File: src/rtl/fetch_pkg.sv
// Shared definitions for the 6502 fetch stage.
//   fetch_state_t        : FSM state encoding; debug_state exposes it directly
//   DEFAULT_RESET_VECTOR : address of the reset vector low byte
//   opcode_length()      : instruction length 1..3 from the opcode byte.
//                          Execute calls the same function.
package fetch_pkg;

  typedef enum logic [2:0] {
    ST_VEC_LO  = 3'd0,
    ST_VEC_HI  = 3'd1,
    ST_OPCODE  = 3'd2,
    ST_OPER_LO = 3'd3,
    ST_OPER_HI = 3'd4,
    ST_HOLD    = 3'd5
  } fetch_state_t;

  localparam logic [15:0] DEFAULT_RESET_VECTOR = 16'hFFFC;

  // The first matching rule wins. Illegal opcodes still follow these rules,
  // so the fetch stage never traps.
  function automatic logic [1:0] opcode_length(input logic [7:0] opcode);
    logic [3:0] lo;
    lo = opcode[3:0];
    if (opcode == 8'h20 || lo >= 4'hC ||
        ((lo == 4'h9 || lo == 4'hB) && opcode[4]))
      return 2'd3;
    if (opcode == 8'h00 || opcode == 8'h40 || opcode == 8'h60 ||
        lo == 4'h8 || lo == 4'hA)
      return 2'd1;
    return 2'd2;
  endfunction

endpackage

File: src/rtl/fetch_wait_ctr.sv
// Read-latency pacing counter for the fetch stage.
//   clk, resetn : clock and asynchronous active-low reset
//   clear       : restart the count (a new address was launched out of order)
//   enable      : a byte read is outstanding
//   strobe      : read_data is valid for the address launched READ_LATENCY+1
//                 edges earlier
// The count returns to zero on every strobe, so the byte launched on that
// same edge starts timing immediately.
module fetch_wait_ctr #(
  parameter int unsigned READ_LATENCY = 1
) (
  input  logic clk,
  input  logic resetn,
  input  logic clear,
  input  logic enable,
  output logic strobe
);

  logic [1:0] cnt;

  assign strobe = enable && (cnt == 2'(READ_LATENCY));

  always_ff @(posedge clk or negedge resetn) begin
    if (!resetn) begin
      cnt <= 2'd0;
    end else if (clear || strobe) begin
      cnt <= 2'd0;
    end else if (enable) begin
      cnt <= cnt + 2'd1;
    end
  end

endmodule

File: src/rtl/instr_fetch.sv
// Fetch stage of the 6502 core. After reset it reads the vector at
// RESET_VECTOR/RESET_VECTOR+1, then repeatedly reads an opcode plus 0..2
// operand bytes and offers the whole instruction to execute.
//   clk, resetn        : clock, asynchronous active-low reset
//   address            : registered memory read address
//   read_data          : memory read data, READ_LATENCY cycles after sampling
//   redirect_valid/pc  : one-cycle restart request from execute
//   instr_*            : instruction bundle, valid/ready handshake
//   debug_state        : current FSM state encoding
//
// Handshake: the bundle transfers on a rising edge where instr_valid and
// instr_ready are both 1. While instr_valid=1 and instr_ready=0 every instr_*
// output holds. A redirect in any post-vector state overrides the handshake.
module instr_fetch
  import fetch_pkg::*;
#(
  parameter logic [15:0] RESET_VECTOR = DEFAULT_RESET_VECTOR,
  parameter int unsigned READ_LATENCY = 1
) (
  input  logic        clk,
  input  logic        resetn,
  output logic [15:0] address,
  input  logic [7:0]  read_data,
  input  logic        redirect_valid,
  input  logic [15:0] redirect_pc,
  output logic        instr_valid,
  input  logic        instr_ready,
  output logic [7:0]  instr_opcode,
  output logic [15:0] instr_operand,
  output logic [1:0]  instr_length,
  output logic [15:0] instr_pc,
  output logic [2:0]  debug_state
);

  fetch_state_t state_q, state_d;
  logic [15:0]  pc;
  logic         strobe;
  logic         redirect_take;
  logic         accept;
  logic [1:0]   new_length;
  logic [15:0]  next_pc;

  // Redirects are only meaningful once a program counter exists.
  assign redirect_take = redirect_valid &&
                         (state_q != ST_VEC_LO) && (state_q != ST_VEC_HI);
  assign accept        = (state_q == ST_HOLD) && instr_ready;
  assign new_length    = opcode_length(read_data);
  assign next_pc       = instr_pc + {14'd0, instr_length};

  assign instr_valid = (state_q == ST_HOLD);
  assign debug_state = state_q;

  fetch_wait_ctr #(.READ_LATENCY(READ_LATENCY)) u_wait_ctr (
    .clk    (clk),
    .resetn (resetn),
    .clear  (redirect_take),
    .enable (state_q != ST_HOLD),
    .strobe (strobe)
  );

  always_ff @(posedge clk or negedge resetn) begin
    if (!resetn) begin
      state_q <= ST_VEC_LO;
    end else begin
      state_q <= state_d;
    end
  end

  always_comb begin
    state_d = state_q;
    if (redirect_take) begin
      state_d = ST_OPCODE;
    end else begin
      case (state_q)
        ST_VEC_LO:  if (strobe) state_d = ST_VEC_HI;
        ST_VEC_HI:  if (strobe) state_d = ST_OPCODE;
        ST_OPCODE:  if (strobe) state_d = (new_length == 2'd1) ? ST_HOLD : ST_OPER_LO;
        ST_OPER_LO: if (strobe) state_d = (instr_length == 2'd3) ? ST_OPER_HI : ST_HOLD;
        ST_OPER_HI: if (strobe) state_d = ST_HOLD;
        ST_HOLD:    if (accept) state_d = ST_OPCODE;
        default:    state_d = ST_VEC_LO;
      endcase
    end
  end

  // Datapath. pc[7:0] doubles as the vector low-byte holding register.
  always_ff @(posedge clk or negedge resetn) begin
    if (!resetn) begin
      address       <= RESET_VECTOR;
      pc            <= 16'd0;
      instr_opcode  <= 8'd0;
      instr_operand <= 16'd0;
      instr_length  <= 2'd0;
      instr_pc      <= 16'd0;
    end else if (redirect_take) begin
      address <= redirect_pc;
      pc      <= redirect_pc;
    end else begin
      case (state_q)
        ST_VEC_LO: if (strobe) begin
          pc[7:0] <= read_data;
          address <= RESET_VECTOR + 16'd1;
        end
        ST_VEC_HI: if (strobe) begin
          pc[15:8] <= read_data;
          address  <= {read_data, pc[7:0]};
        end
        ST_OPCODE: if (strobe) begin
          instr_opcode  <= read_data;
          instr_length  <= new_length;
          instr_pc      <= pc;
          instr_operand <= 16'd0;
          if (new_length != 2'd1) address <= pc + 16'd1;
        end
        ST_OPER_LO: if (strobe) begin
          instr_operand[7:0] <= read_data;
          if (instr_length == 2'd3) address <= address + 16'd1;
        end
        ST_OPER_HI: if (strobe) begin
          instr_operand[15:8] <= read_data;
        end
        ST_HOLD: if (accept) begin
          pc      <= next_pc;
          address <= next_pc;
        end
        default: ;
      endcase
    end
  end

endmodule

File: config.mk
export PLATFORM = ihp-sg13g2
export DESIGN_NAME = instr_fetch
export DESIGN_NICKNAME = d
export VERILOG_FILES = /design/src/rtl/fetch_pkg.sv /design/src/rtl/fetch_wait_ctr.sv /design/src/rtl/instr_fetch.sv
export SDC_FILE = /design/constraint.sdc
export NUM_CORES = 1
export LEC_CHECK = 0
export BUFFER_PORTS_ARGS = -buffer_cell sg13g2_buf_4
export CORE_MARGIN = 18
export CORE_UTILIZATION = 56
export CTS_BUF_LIST = sg13g2_buf_8
export CTS_CLUSTER_DIAMETER = 200
export DETAILED_ROUTE_END_ITERATION = 8
export PLACE_DENSITY_LB_ADDON = 0.12
export SYNTH_ARGS = -nofsm -noshare
export SYNTH_HDL_FRONTEND = slang
export SYNTH_HIERARCHICAL = 1
export SYNTH_SLANG_ARGS = --single-unit
File: constraint.sdc
create_clock -name clk -period 5.8 [get_ports clk]
set_input_delay 0.29 -clock clk [delete_from_list [all_inputs] [get_ports clk]]
set_output_delay 0.29 -clock clk [all_outputs]
set_load 0.02 [all_outputs]
==> impl_metrics.json, run 1 <==
{
  "pwr-share-clk": 0.128,
  "slowest_stage": "nor3_1",
  "drc": 0,
  "combPwrFrac": 0.422,
  "row_count": 34,
  "vias_per_cell": 6.82,
  "ys_seq_elements": 79,
  "numCtsBuffers": 17,
  "drt_iter0_markers": 417,
  "fin_worst_skew_ns": 0.0119,
  "drt-pass1-iter-count": 4,
  "hold_violations": 0,
  "power.switching_uw": 983,
  "layout-drive-gt1-share": 0.166,
  "ys_top_cells_by_area": "dfrbpq_1 41%, mux2_1 7.3%, o21ai_1 6.2%",
  "crit_end": "address[13]",
  "grt_max_degree": 17,
  "seq_area_frac_synth": 0.412,
  "regToRegSetupSlack_ns": 3.71,
  "crit_required_ns": 5.89,
  "antenna_left": 0,
  "leakagePower_nw": 429,
  "max_freq_mhz": 479,
  "yosys.area.top_type": "dfrbpq_1",
  "cts_hold_buffers": 0,
  "netlist_instances": 612,
  "nNetsFinal": 744,
  "period_needed_ns": 2.09,
  "fanout_violations": 1,
  "synth_cell_type_count": 39,
  "gp_congestion": 0.493,
  "pwr-share-seq": 0.450,
  "hp-class": "primary input to flop",
  "p_int_mw": 1.84,
  "worstReg2RegEnd": "address[13]",
  "cp_max_fo": 8,
  "multi_input_area_um2": 4570,
  "htreeDepth": 4,
  "antenna_found_initial": 0,
  "pin_count": 90,
  "finalWirelength_mm": 22.2,
  "synthTopCellsByCount": "79 x dfrbpq_1, 64 x o21ai_1, 62 x nand2_1",
  "grt_pass1_vias": 4873,
  "ff2ff_path_depth": 10,
  "violations": "max-fanout violations",
  "clock_latency_ns": 0.23,
  "p_sw_frac": 0.349,
  "rsz0062_at_grt": "false",
  "design_area_um2": 10800,
  "path_cells": "nor2b_2 > nand2_2 > nand2_1 > nor2_1 > nor2b_1 > a221oi_1 > buf_1 > nor3_1 > nand4_1 > o21ai_1",
  "tritoncts": "built",
  "cts_root_buf": "buf_8",
  "cp-start-kind": "flop",
  "wl_metal3_mm": 9.95,
  "area_delta_synth_final_pct": 14.6,
  "die_height_um": 166,
  "track_usage": 0.112,
  "routedWlPerCell_um": 31.0,
  "finalMaxSlewViolations": 0,
  "n_fill_cell": 861,
  "status": "finished with violations",
  "dominantRegCellSynth": "dfrbpq_1",
  "dp_hpwl_mm": 17.2,
  "worst-setup-path-type": "flop to flop",
  "dieArea_um2": 27400,
  "setup.worst_path.start": "debug_state[0]",
  "synth_nets": 640,
  "clk_pin_slew_ns": 0.03,
  "period_share": 0.360,
  "final.setup.tns_ns": 0,
  "peakVddDrop_uv": 5270,
  "cts_resized": 0,
  "r2r_start": "debug_state[0]",
  "tap_cells": 0,
  "worstSetupPathDepth": 10,
  "syn_area_um2": 9400,
  "grt_overflow": 0,
  "grt_first_pass_wirelength_mm": 33.9,
  "syn_area_per_cell_um2": 15.4,
  "cts.sinks": 79,
  "vias": 4877,
  "dpl_cell_area_um2": 10400,
  "cp.buffers_inverters": 1,
  "critPathTopFamily": "simple AND/OR/NAND/NOR gates",
  "start_util": 0.566,
  "maxCapViolations": 0,
  "slowest_delay_ns": 0.33,
  "yosys_warnings": 4,
  "yosys.cell_count.top_type": "dfrbpq_1",
  "core_area_um2": 16600,
  "power.density_nw_per_um2": 262,
  "wl_metal4_mm": 1.29,
  "regArea_um2": 3870,
  "wl_metal2_mm": 10.9,
  "die_x_um": 166,
  "worst_pin_slew_ns": 0.534,
  "synth_top_area_frac": 0.412,
  "port_buffers": 89,
  "relSlewSlack": 0.787,
  "clk_path_buf_depth": 2,
  "endpoint_kind": "flop",
  "arrival_ns": 2.18,
  "antenna_cells": 0,
  "post-cts-setup-buffer-count": 0,
  "setup_violations": 0
}
-- worst min-delay path by stage --
stage | from | to | slack [ns] | cells past startpoint
after floorplan | address[2] | address[2] | 0.27 | 2
after global placement | instr_operand[9] | instr_operand[9] | 0.29 | 2
after detailed placement | instr_operand[12] | instr_operand[12] | 0.29 | 2
after CTS | read_data[2] | instr_operand[2] | 0.23 | 3
after global routing | read_data[2] | instr_operand[2] | 0.22 | 3
final | redirect_pc[0] | address[0] | 0.25 | 3
-- layout make-up --
| type | count | area share |
|---|---|---|
| Multi-Input combinational cell | 430 | 0.424 |
| Timing Repair Buffer | 140 | 0.154 |
| Sequential cell | 79 | 0.359 |
| Inverter | 48 | 0.0244 |
| Clock buffer | 17 | 0.0372 |
| Clock inverter | 1 | 0.000505 |
-- registers in the layout, indices dropped and copies added, names as in the netlist --
name,count
instr_opcode,8
debug_state,3
pc,16
instr_operand,16
address,16
instr_length,2
u_wait_ctr/cnt,2
instr_pc,16
-- metal layers --
| metal | track usage | vias to the layer above | share of wire |
|---|---|---|---|
| Metal1 | - | 2379 | - |
| Metal2 | 0.273 | 2292 | 0.49 |
| Metal3 | 0.178 | 201 | 0.45 |
| Metal4 | 0.00708 | 5 | 0.058 |
| Metal5 | 0 | - | 0.0023 |
-- logic make-up after synthesis --
logic type,Yosys count,synth area share
muxes,38,0.0734
xor gates and xnor gates,29,0.0448
buffers and inverters,103,0.102
AOI/OAI and AO/OA,157,0.172
and+or+nand+nor,206,0.196
DFF,79,0.412
-- worst min-delay path: stages --
cell     delay [ns]
buf_4          0.06
nand2_1        0.04
a22oi_1        0.05
-- per-stage QoR --
| stage | total power [mW] | setup slack (ns) | hold WS [ns] | utilization | instances |
|---|---|---|---|---|---|
| finish | 2.82 | 3.71 | 0.245 | 0.649 | 715 |
| global route | 2.97 | 3.54 | 0.218 | 0.649 | 715 |
| CTS | 2.82 | 3.80 | 0.235 | 0.649 | 715 |
| detailed placement | 2.45 | 3.81 | 0.293 | 0.625 | 697 |
| global placement | 2.43 | 3.88 | 0.286 | 0.625 | 697 |
| floorplan | 2.05 | 3.79 | 0.270 | - | 612 |
-- power groups by stage --
stage	sequential, mW	combinational, mW	clock [mW]
after CTS	1.27	1.19	0.364
final	1.27	1.19	0.360
after global routing	1.29	1.30	0.384
after floorplan	1.28	0.780	0
after global placement	1.27	1.17	0
after detailed placement	1.27	1.18	0
-- placed cells by master (no fill, tap or decap), types with 4 or more instances in the layout --
cell      count
nand3_1      18
nor3_1       13
buf_4        89
buf_1        51
o21ai_1      64
dfrbpq_1     79
buf_8        17
a21o_1       15
xnor2_1      25
nand4_1      11
nand2b_1     10
nor2_1       34
a21oi_1      33
and2_1       11
and3_1        8
mux2_1       38
a221oi_1     14
a22oi_1      29
nand3b_1      6
nor2b_1      11
nand2_1      62
inv_1        48
xor2_1        4
(Power assumes the default switching activity.)
==> inputs of run 2 (changes only) <==
--- a/config.mk
+++ b/config.mk
@@ -5,6 +5,7 @@
 export SDC_FILE = /design/constraint.sdc
 export NUM_CORES = 1
 export LEC_CHECK = 0
+export ABC_AREA = 1
 export BUFFER_PORTS_ARGS = -buffer_cell sg13g2_buf_4
 export CORE_MARGIN = 18
 export CORE_UTILIZATION = 56
==> constraint.sdc (replaced) <==
create_clock -name clk -period 2.1 [get_ports clk]
set_input_delay 0.105 -clock clk [delete_from_list [all_inputs] [get_ports clk]]
set_output_delay 0.105 -clock clk [all_outputs]
set_load 0.02 [all_outputs]
==> run 2 against run 1 <==
Effect of this change:
- the flow still finishes with violations (max-fanout violations)
- highest routed layer is now Metal4
- sequential share of layout area increased by 1.3 points
- final cell count increased by 9.7%
- sequential power increased to 2.6 times the previous value
- setup slack got worse by 3.6 ns
- die area decreased by 8.6%
- area after synthesis decreased by 11%
- global-route usage fell by 0.37 points
- hold slack got worse by 0.19 ns
==> impl_metrics.json, run 2 <==
{
  "yosys.area.top_type": "dfrbpq_1",
  "combPwrFrac": 0.449,
  "relSlewSlack": 0.875,
  "p_int_mw": 5.03,
  "tap_cells": 0,
  "hp-class": "primary input to flop",
  "power.density_nw_per_um2": 751,
  "period_needed_ns": 1.98,
  "finalMaxSlewViolations": 0,
  "pin_count": 90,
  "row_count": 32,
  "ys_top_cells_by_area": "dfrbpq_1 46%, nand2_1 11%, o21ai_1 10%",
  "routedWlPerCell_um": 24.7,
  "final_cells": 784,
  "start_util": 0.568,
  "grt_max_degree": 17,
  "power.switching_mw": 2.80,
  "track_usage": 0.108,
  "clk_pin_slew_ns": 0.03,
  "wl_metal2_mm": 9.73,
  "yosys_warnings": 4,
  "fanout_violations": 1,
  "multi_input_area_um2": 3760,
  "dieArea_um2": 25000,
  "netlist_instances": 633,
  "status": "finished with violations",
  "htreeDepth": 4,
  "fin_worst_skew_ns": 0.00286,
  "nNetsFinal": 813,
  "p_sw_frac": 0.357,
  "grt_first_pass_wirelength_mm": 30.4,
  "synthTopCellsByCount": "125 x nand2_1, 92 x inv_1, 92 x o21ai_1",
  "antenna_left": 0,
  "design_power_total_mw": 7.82,
  "violations": "max-fanout violations",
  "regArea_um2": 3880,
  "placed_cells": 755,
  "clk_path_buf_depth": 2,
  "cts_root_buf": "buf_8",
  "leakagePower_nw": 336,
  "seq_area_frac_synth": 0.462,
  "drt_iter0_markers": 428,
  "dp_hpwl_mm": 15.7,
  "min_from": "read_data[0]",
  "port_buffers": 89,
  "tritoncts": "built",
  "clock_latency_ns": 0.23,
  "grt_pass1_vias": 4694,
  "die_x_um": 158,
  "synth_nets": 661,
  "syn_area_um2": 8370,
  "vias": 4693,
  "core_area_um2": 14700,
  "drc": 0,
  "setup_violations": 0,
  "cp-start-kind": "flop",
  "peakVddDrop_uv": 19100,
  "layout-drive-gt1-share": 0.185,
  "drt-pass1-iter-count": 5,
  "hold_violations": 0,
  "pwr-share-clk": 0.125,
  "n_fill_cell": 734,
  "cp_max_fo": 8,
  "hold_slack_ns": 0.0578,
  "mostFrequentLayoutCells": "121 x nand2_1, 92 x inv_1, 92 x o21ai_1",
  "yosys.cell_count.top_type": "nand2_1",
  "mostFrequentLayoutCell": "nand2_1",
  "synth_cell_type_count": 28,
  "rsz0062_at_grt": "true",
  "antenna_cells": 0,
  "gp_congestion": 0.491,
  "max_freq_mhz": 506,
  "grt_overflow": 0,
  "die_height_um": 158,
  "dominantRegCellSynth": "dfrbpq_1",
  "pwr-share-seq": 0.426,
  "worst_pin_slew_ns": 0.313,
  "antenna_found_initial": 0,
  "synth_top_area_frac": 0.462,
  "area_delta_synth_final_pct": 24.4,
  "numCtsBuffers": 17,
  "setup.worst_path.start": "debug_state[2]",
  "r2r_start": "debug_state[2]",
  "syn_area_per_cell_um2": 13.2,
  "endpoint_kind": "flop",
  "arrival_ns": 2.09,
  "cts.sinks": 79,
  "vias_per_cell": 5.99,
  "finalWirelength_mm": 19.4,
  "crit_required_ns": 2.22,
  "ys_seq_elements": 79,
  "worst-setup-path-type": "flop to flop",
  "maxCapViolations": 0,
  "cts_hold_buffers": 0,
  "wl_metal3_mm": 8.56,
  "wl_metal4_mm": 1.11,
  "period_share": 0.941
}
==> run 2: cell count changes in the layout (fill, tap and decap cells not counted), moves of 10 or more <==
cell / delta
a22oi_1: -13
buf_1: +13
nand2_1: +59
nor2_1: +11
a21o_1: -13
a221oi_1: -13
nand3_1: +26
inv_1: +44
xnor2_1: -25
nand2_2: +10
mux2_1: -37
o21ai_1: +28
==> run 2: area by class of cell <==
class,instances,area share
clock buffer,17,0.0385
inverter,94,0.0500
timing repair buffer,162,0.178
sequential,79,0.372
clock inverter,1,0.000523
multi-input combinational,431,0.361
==> run 2: per-layer routing <==
metal,vias to the layer above,part of all wire,GRT usage
Metal3,175,0.44,0.170
Metal4,0,0.057,0.00221
Metal2,2100,0.50,0.272
Metal1,2418,-,-
Metal5,-,0,0
==> run 2: kinds of logic (layout without fill, tap and decap cells) <==
group	Yosys count	in the layout	synth area share
mux	1	1	0.00217
simple gates	282	282	0.278
buf+inv	123	274	0.0921
compound gates	148	148	0.165
flops	79	79	0.462
==> run 2: repair_timing <==
action / CTS / global route
endpoints found under the setup margin: 1 / 35
gates resized for setup: 0 / 16
setup buffers: 2 / 9
pin swaps: 1 / 7
==> run 2: final timing paths <==
check / slack (ns) / to / depth (start not counted)
hold / removal: 0.06 / instr_operand[0] / 3
min in group asynchronous: 0.10 / u_wait_ctr/cnt[1] / 1
setup / recovery: 0.12 / address[14] / 18
max in group asynchronous: 1.30 / instr_opcode[2] / 4
hold reg to reg: 0.28 / u_wait_ctr/cnt[1] / 1
setup reg to reg: 0.12 / address[14] / 18
==> run 2: through the flow <==
stage	utilization	TNS, ns	setup WS [ns]	area (µm²)
floorplan	-	0	0.0910	8370
global placement	0.670	0	0.0627	9880
detailed placement	0.670	-0.000890	-0.000890	9880
CTS	0.699	0	0.0206	10300
global route	0.706	-0.00669	-0.00669	10400
finish	0.706	0	0.125	10400
==> run 2: critical path: stages, from the launching register on <==
cell and delay (ns):
dfrbpq_1 0.21, inv_4 0.05, nand3_1 0.09, buf_2 0.14, nand2_1 0.05, o21ai_1 0.11
nor3_2 0.16, nand4_1 0.18, nor3_2 0.13, nand4_1 0.13, buf_1 0.11, nor3_2 0.12
inv_1 0.07, nand2_1 0.04, nand3_1 0.09, nand2_1 0.07, nand2_2 0.05, nand2_2 0.04
nand2_2 0.04
==> run 2: power groups by stage <==
stage | combinational, mW | clock [mW] | sequential (mW)
6_report | 3.51 | 0.980 | 3.33
5_1_grt | 3.90 | 1.05 | 3.39
4_1_cts | 3.47 | 0.990 | 3.32
3_5_place_dp | 3.44 | 0 | 3.34
3_3_place_gp | 3.36 | 0 | 3.32
2_1_floorplan | 1.95 | 0 | 3.46
==> inputs of run 3 (changes only) <==
--- a/config.mk
+++ b/config.mk
@@ -8,7 +8,7 @@
 export ABC_AREA = 1
 export BUFFER_PORTS_ARGS = -buffer_cell sg13g2_buf_4
 export CORE_MARGIN = 18
-export CORE_UTILIZATION = 56
+export CORE_UTILIZATION = 40
 export CTS_BUF_LIST = sg13g2_buf_8
 export CTS_CLUSTER_DIAMETER = 200
 export DETAILED_ROUTE_END_ITERATION = 8
==> run 3 against run 2 <==
Effect of this change:
- the run still ends with max-fanout violations unresolved
- clock-buffer cell count is the same
- power grew 1.4%
- die area grew 30%
- hold slack lost 0.0039 ns
- setup slack gained 0.020 ns
- sequential share of layout area shrank 0.18 points
- sequential cell count is the same
- final cell count grew 0.51%
- largest cell class unchanged
- largest power group unchanged
==> impl_metrics.json, run 3 (same netlist as run 2, synthesis figures left out) <==
{
  "cp.buffers_inverters": 0,
  "routedWlPerCell_um": 26.5,
  "die_height_um": 181,
  "fin_worst_skew_ns": 0.00845,
  "htreeDepth": 4,
  "start_util": 0.405,
  "period_share": 0.931,
  "hold_slack_ns": 0.0539,
  "grt_max_degree": 17,
  "mostFrequentLayoutCells": "122 x nand2_1, 93 x inv_1, 92 x o21ai_1, 92 x buf_4, 74 x dfrbpq_1",
  "layout-drive-gt1-share": 0.189,
  "grt_overflow": 0,
  "drt-pass1-iter-count": 5,
  "use_metal3": 0.139,
  "arrival_ns": 2.07,
  "use_metal4": 0.00109,
  "status": "finished with violations",
  "dp_hpwl_mm": 16.8,
  "fanout_violations": 1,
  "mostFrequentLayoutCell": "nand2_1",
  "worst-setup-path-type": "flop to flop",
  "violations": "max-fanout violations",
  "max_freq_mhz": 511,
  "dieArea_um2": 32600,
  "hold_depth": 3,
  "maxCapViolations": 0,
  "peakVddDrop_uv": 17700,
  "vias": 4741,
  "numCtsBuffers": 17,
  "finalWirelength_mm": 20.9,
  "slowest_delay_ns": 0.21,
  "crit_required_ns": 2.22,
  "p_sw_frac": 0.358,
  "min_from": "read_data[5]",
  "antenna_left": 0,
  "slowest_stage": "dfrbpq_2",
  "finalMaxSlewViolations": 0,
  "regToRegSetupSlack_ns": 0.14,
  "crit_top_cell": "nand2_2",
  "clk_pin_slew_ns": 0.03,
  "endpoint_kind": "flop",
  "use_metal2": 0.216,
  "nNetsFinal": 817,
  "ff2ff_path_depth": 18,
  "n_fill_cell": 1285,
  "hp-class": "primary input to flop",
  "power.density_nw_per_um2": 757,
  "r2r_start": "instr_length[1]",
  "top_usage_layer": "Metal2",
  "area_delta_synth_final_pct": 25.1,
  "cts_root_buf": "buf_8",
  "die_x_um": 181,
  "clk_path_buf_depth": 2,
  "pwr-share-clk": 0.126,
  "cts.sinks": 79,
  "cp_max_fo": 5,
  "pin_count": 90,
  "hold_violations": 0,
  "port_buffers": 89,
  "antenna_found_initial": 0,
  "clock_latency_ns": 0.23,
  "p_int_mw": 5.09,
  "final.setup.tns_ns": 0,
  "drt_iter0_markers": 269,
  "wl_metal4_um": 995,
  "power.switching_mw": 2.84,
  "pwr-share-seq": 0.422,
  "drc": 0,
  "row_count": 38,
  "leakagePower_nw": 688,
  "antenna_cells": 0,
  "relSlewSlack": 0.842,
  "tap_cells": 0,
  "period_needed_ns": 1.96,
  "wl_metal2_mm": 10.6,
  "gp_congestion": 0.500,
  "setup_violations": 0,
  "hold_path_end": "instr_operand[5]",
  "cts_hold_buffers": 0,
  "critPathTopFamily": "simple AND/OR/NAND/NOR gates",
  "grt_first_pass_wirelength_mm": 32.3,
  "core_area_um2": 20700,
  "worst_pin_slew_ns": 0.397,
  "path_cells": "nor2_1 > o21ai_1 > nand3_1 > nor2b_2 > nand2_1 > nor2b_2 > nand2_2 > nor3_2 > nand3_1 > nor3_2 > nor2_1 > nor2_1 > nand2_1 > and2_1 > nand2_1 > nand2_2 > nand2_2 > nand2_2",
  "combPwrFrac": 0.452,
  "grt_pass1_vias": 4704,
  "track_usage": 0.0866,
  "tritoncts": "built",
  "cp-start-kind": "flop",
  "wl_metal3_mm": 9.30,
  "vias_per_cell": 6.02,
  "worstReg2RegEnd": "address[14]"
}
run 3: cell types whose count changed in the layout (fill, tap and decap cells not counted), sizes merged:
cell,change
buf,+4
run 3: worst register-to-register path: stages, from the launching register on:
cell	delay, ns
dfrbpq_2	0.21
nor2_1	0.06
o21ai_1	0.15
nand3_1	0.14
nor2b_2	0.09
nand2_1	0.10
nor2b_2	0.09
nand2_2	0.08
nor3_2	0.13
nand3_1	0.16
nor3_2	0.18
nor2_1	0.06
nor2_1	0.07
nand2_1	0.08
and2_1	0.08
nand2_1	0.04
nand2_2	0.05
nand2_2	0.04
nand2_2	0.04
run 3: what timing repair did:
action	CTS	global route
resized for setup	0	13
setup buffers	0	15
setup endpoints to repair	0	9
run 3: worst max-delay path by stage:
stage | startpoint | endpoint | slack, ns | depth (start not counted)
final | instr_length[1] | address[14] | 0.14 | 18
after detailed placement | instr_pc[0] | address[13] | 0.04 | 16
after floorplan | debug_state[0] | instr_opcode[0] | 0.09 | 19
after global placement | debug_state[2] | address[15] | 0.12 | 17
after CTS | instr_pc[0] | address[13] | 0.03 | 16
after global routing | debug_state[1] | address[15] | -0.006 | 18
run 3: through the flow:
| step | cells | area, µm² | total power [mW] | setup slack (ns) | utilization |
|---|---|---|---|---|---|
| final | 788 | 10500 | 7.93 | 0.144 | 0.506 |
| after global routing | 788 | 10500 | 8.49 | -0.00578 | 0.506 |
| after CTS | 773 | 10300 | 7.90 | 0.0255 | 0.499 |
| after detailed placement | 755 | 9920 | 6.87 | 0.0421 | 0.479 |
| after global placement | 755 | 9920 | 6.82 | 0.119 | 0.479 |
| after floorplan | 633 | 8370 | 5.41 | 0.0910 | - |
run 3: cell type report:
type,count,area (µm²),area share
multi-input cells,431,3750,0.358
clock buffers,17,401,0.0383
inverters,94,519,0.0495
repair buffers,166,1920,0.184
clock inverters,1,5.44,0.000520
flip-flops and latches,79,3880,0.370
run 3: routing by layer:
| layer | vias to the layer above | part of all wire |
|---|---|---|
| Metal1 | 2438 | - |
| Metal5 | - | 0.00072 |
| Metal4 | 2 | 0.048 |
| Metal2 | 2151 | 0.51 |
| Metal3 | 150 | 0.45 |
run 3: power by group through the flow:
stage	logic, mW	registers (mW)	clock network, mW
floorplan	1.95	3.46	0
global route	4.00	3.40	1.08
CTS	3.53	3.34	1.02
detailed placement	3.51	3.36	0
global placement	3.47	3.35	0
finish	3.59	3.35	0.999
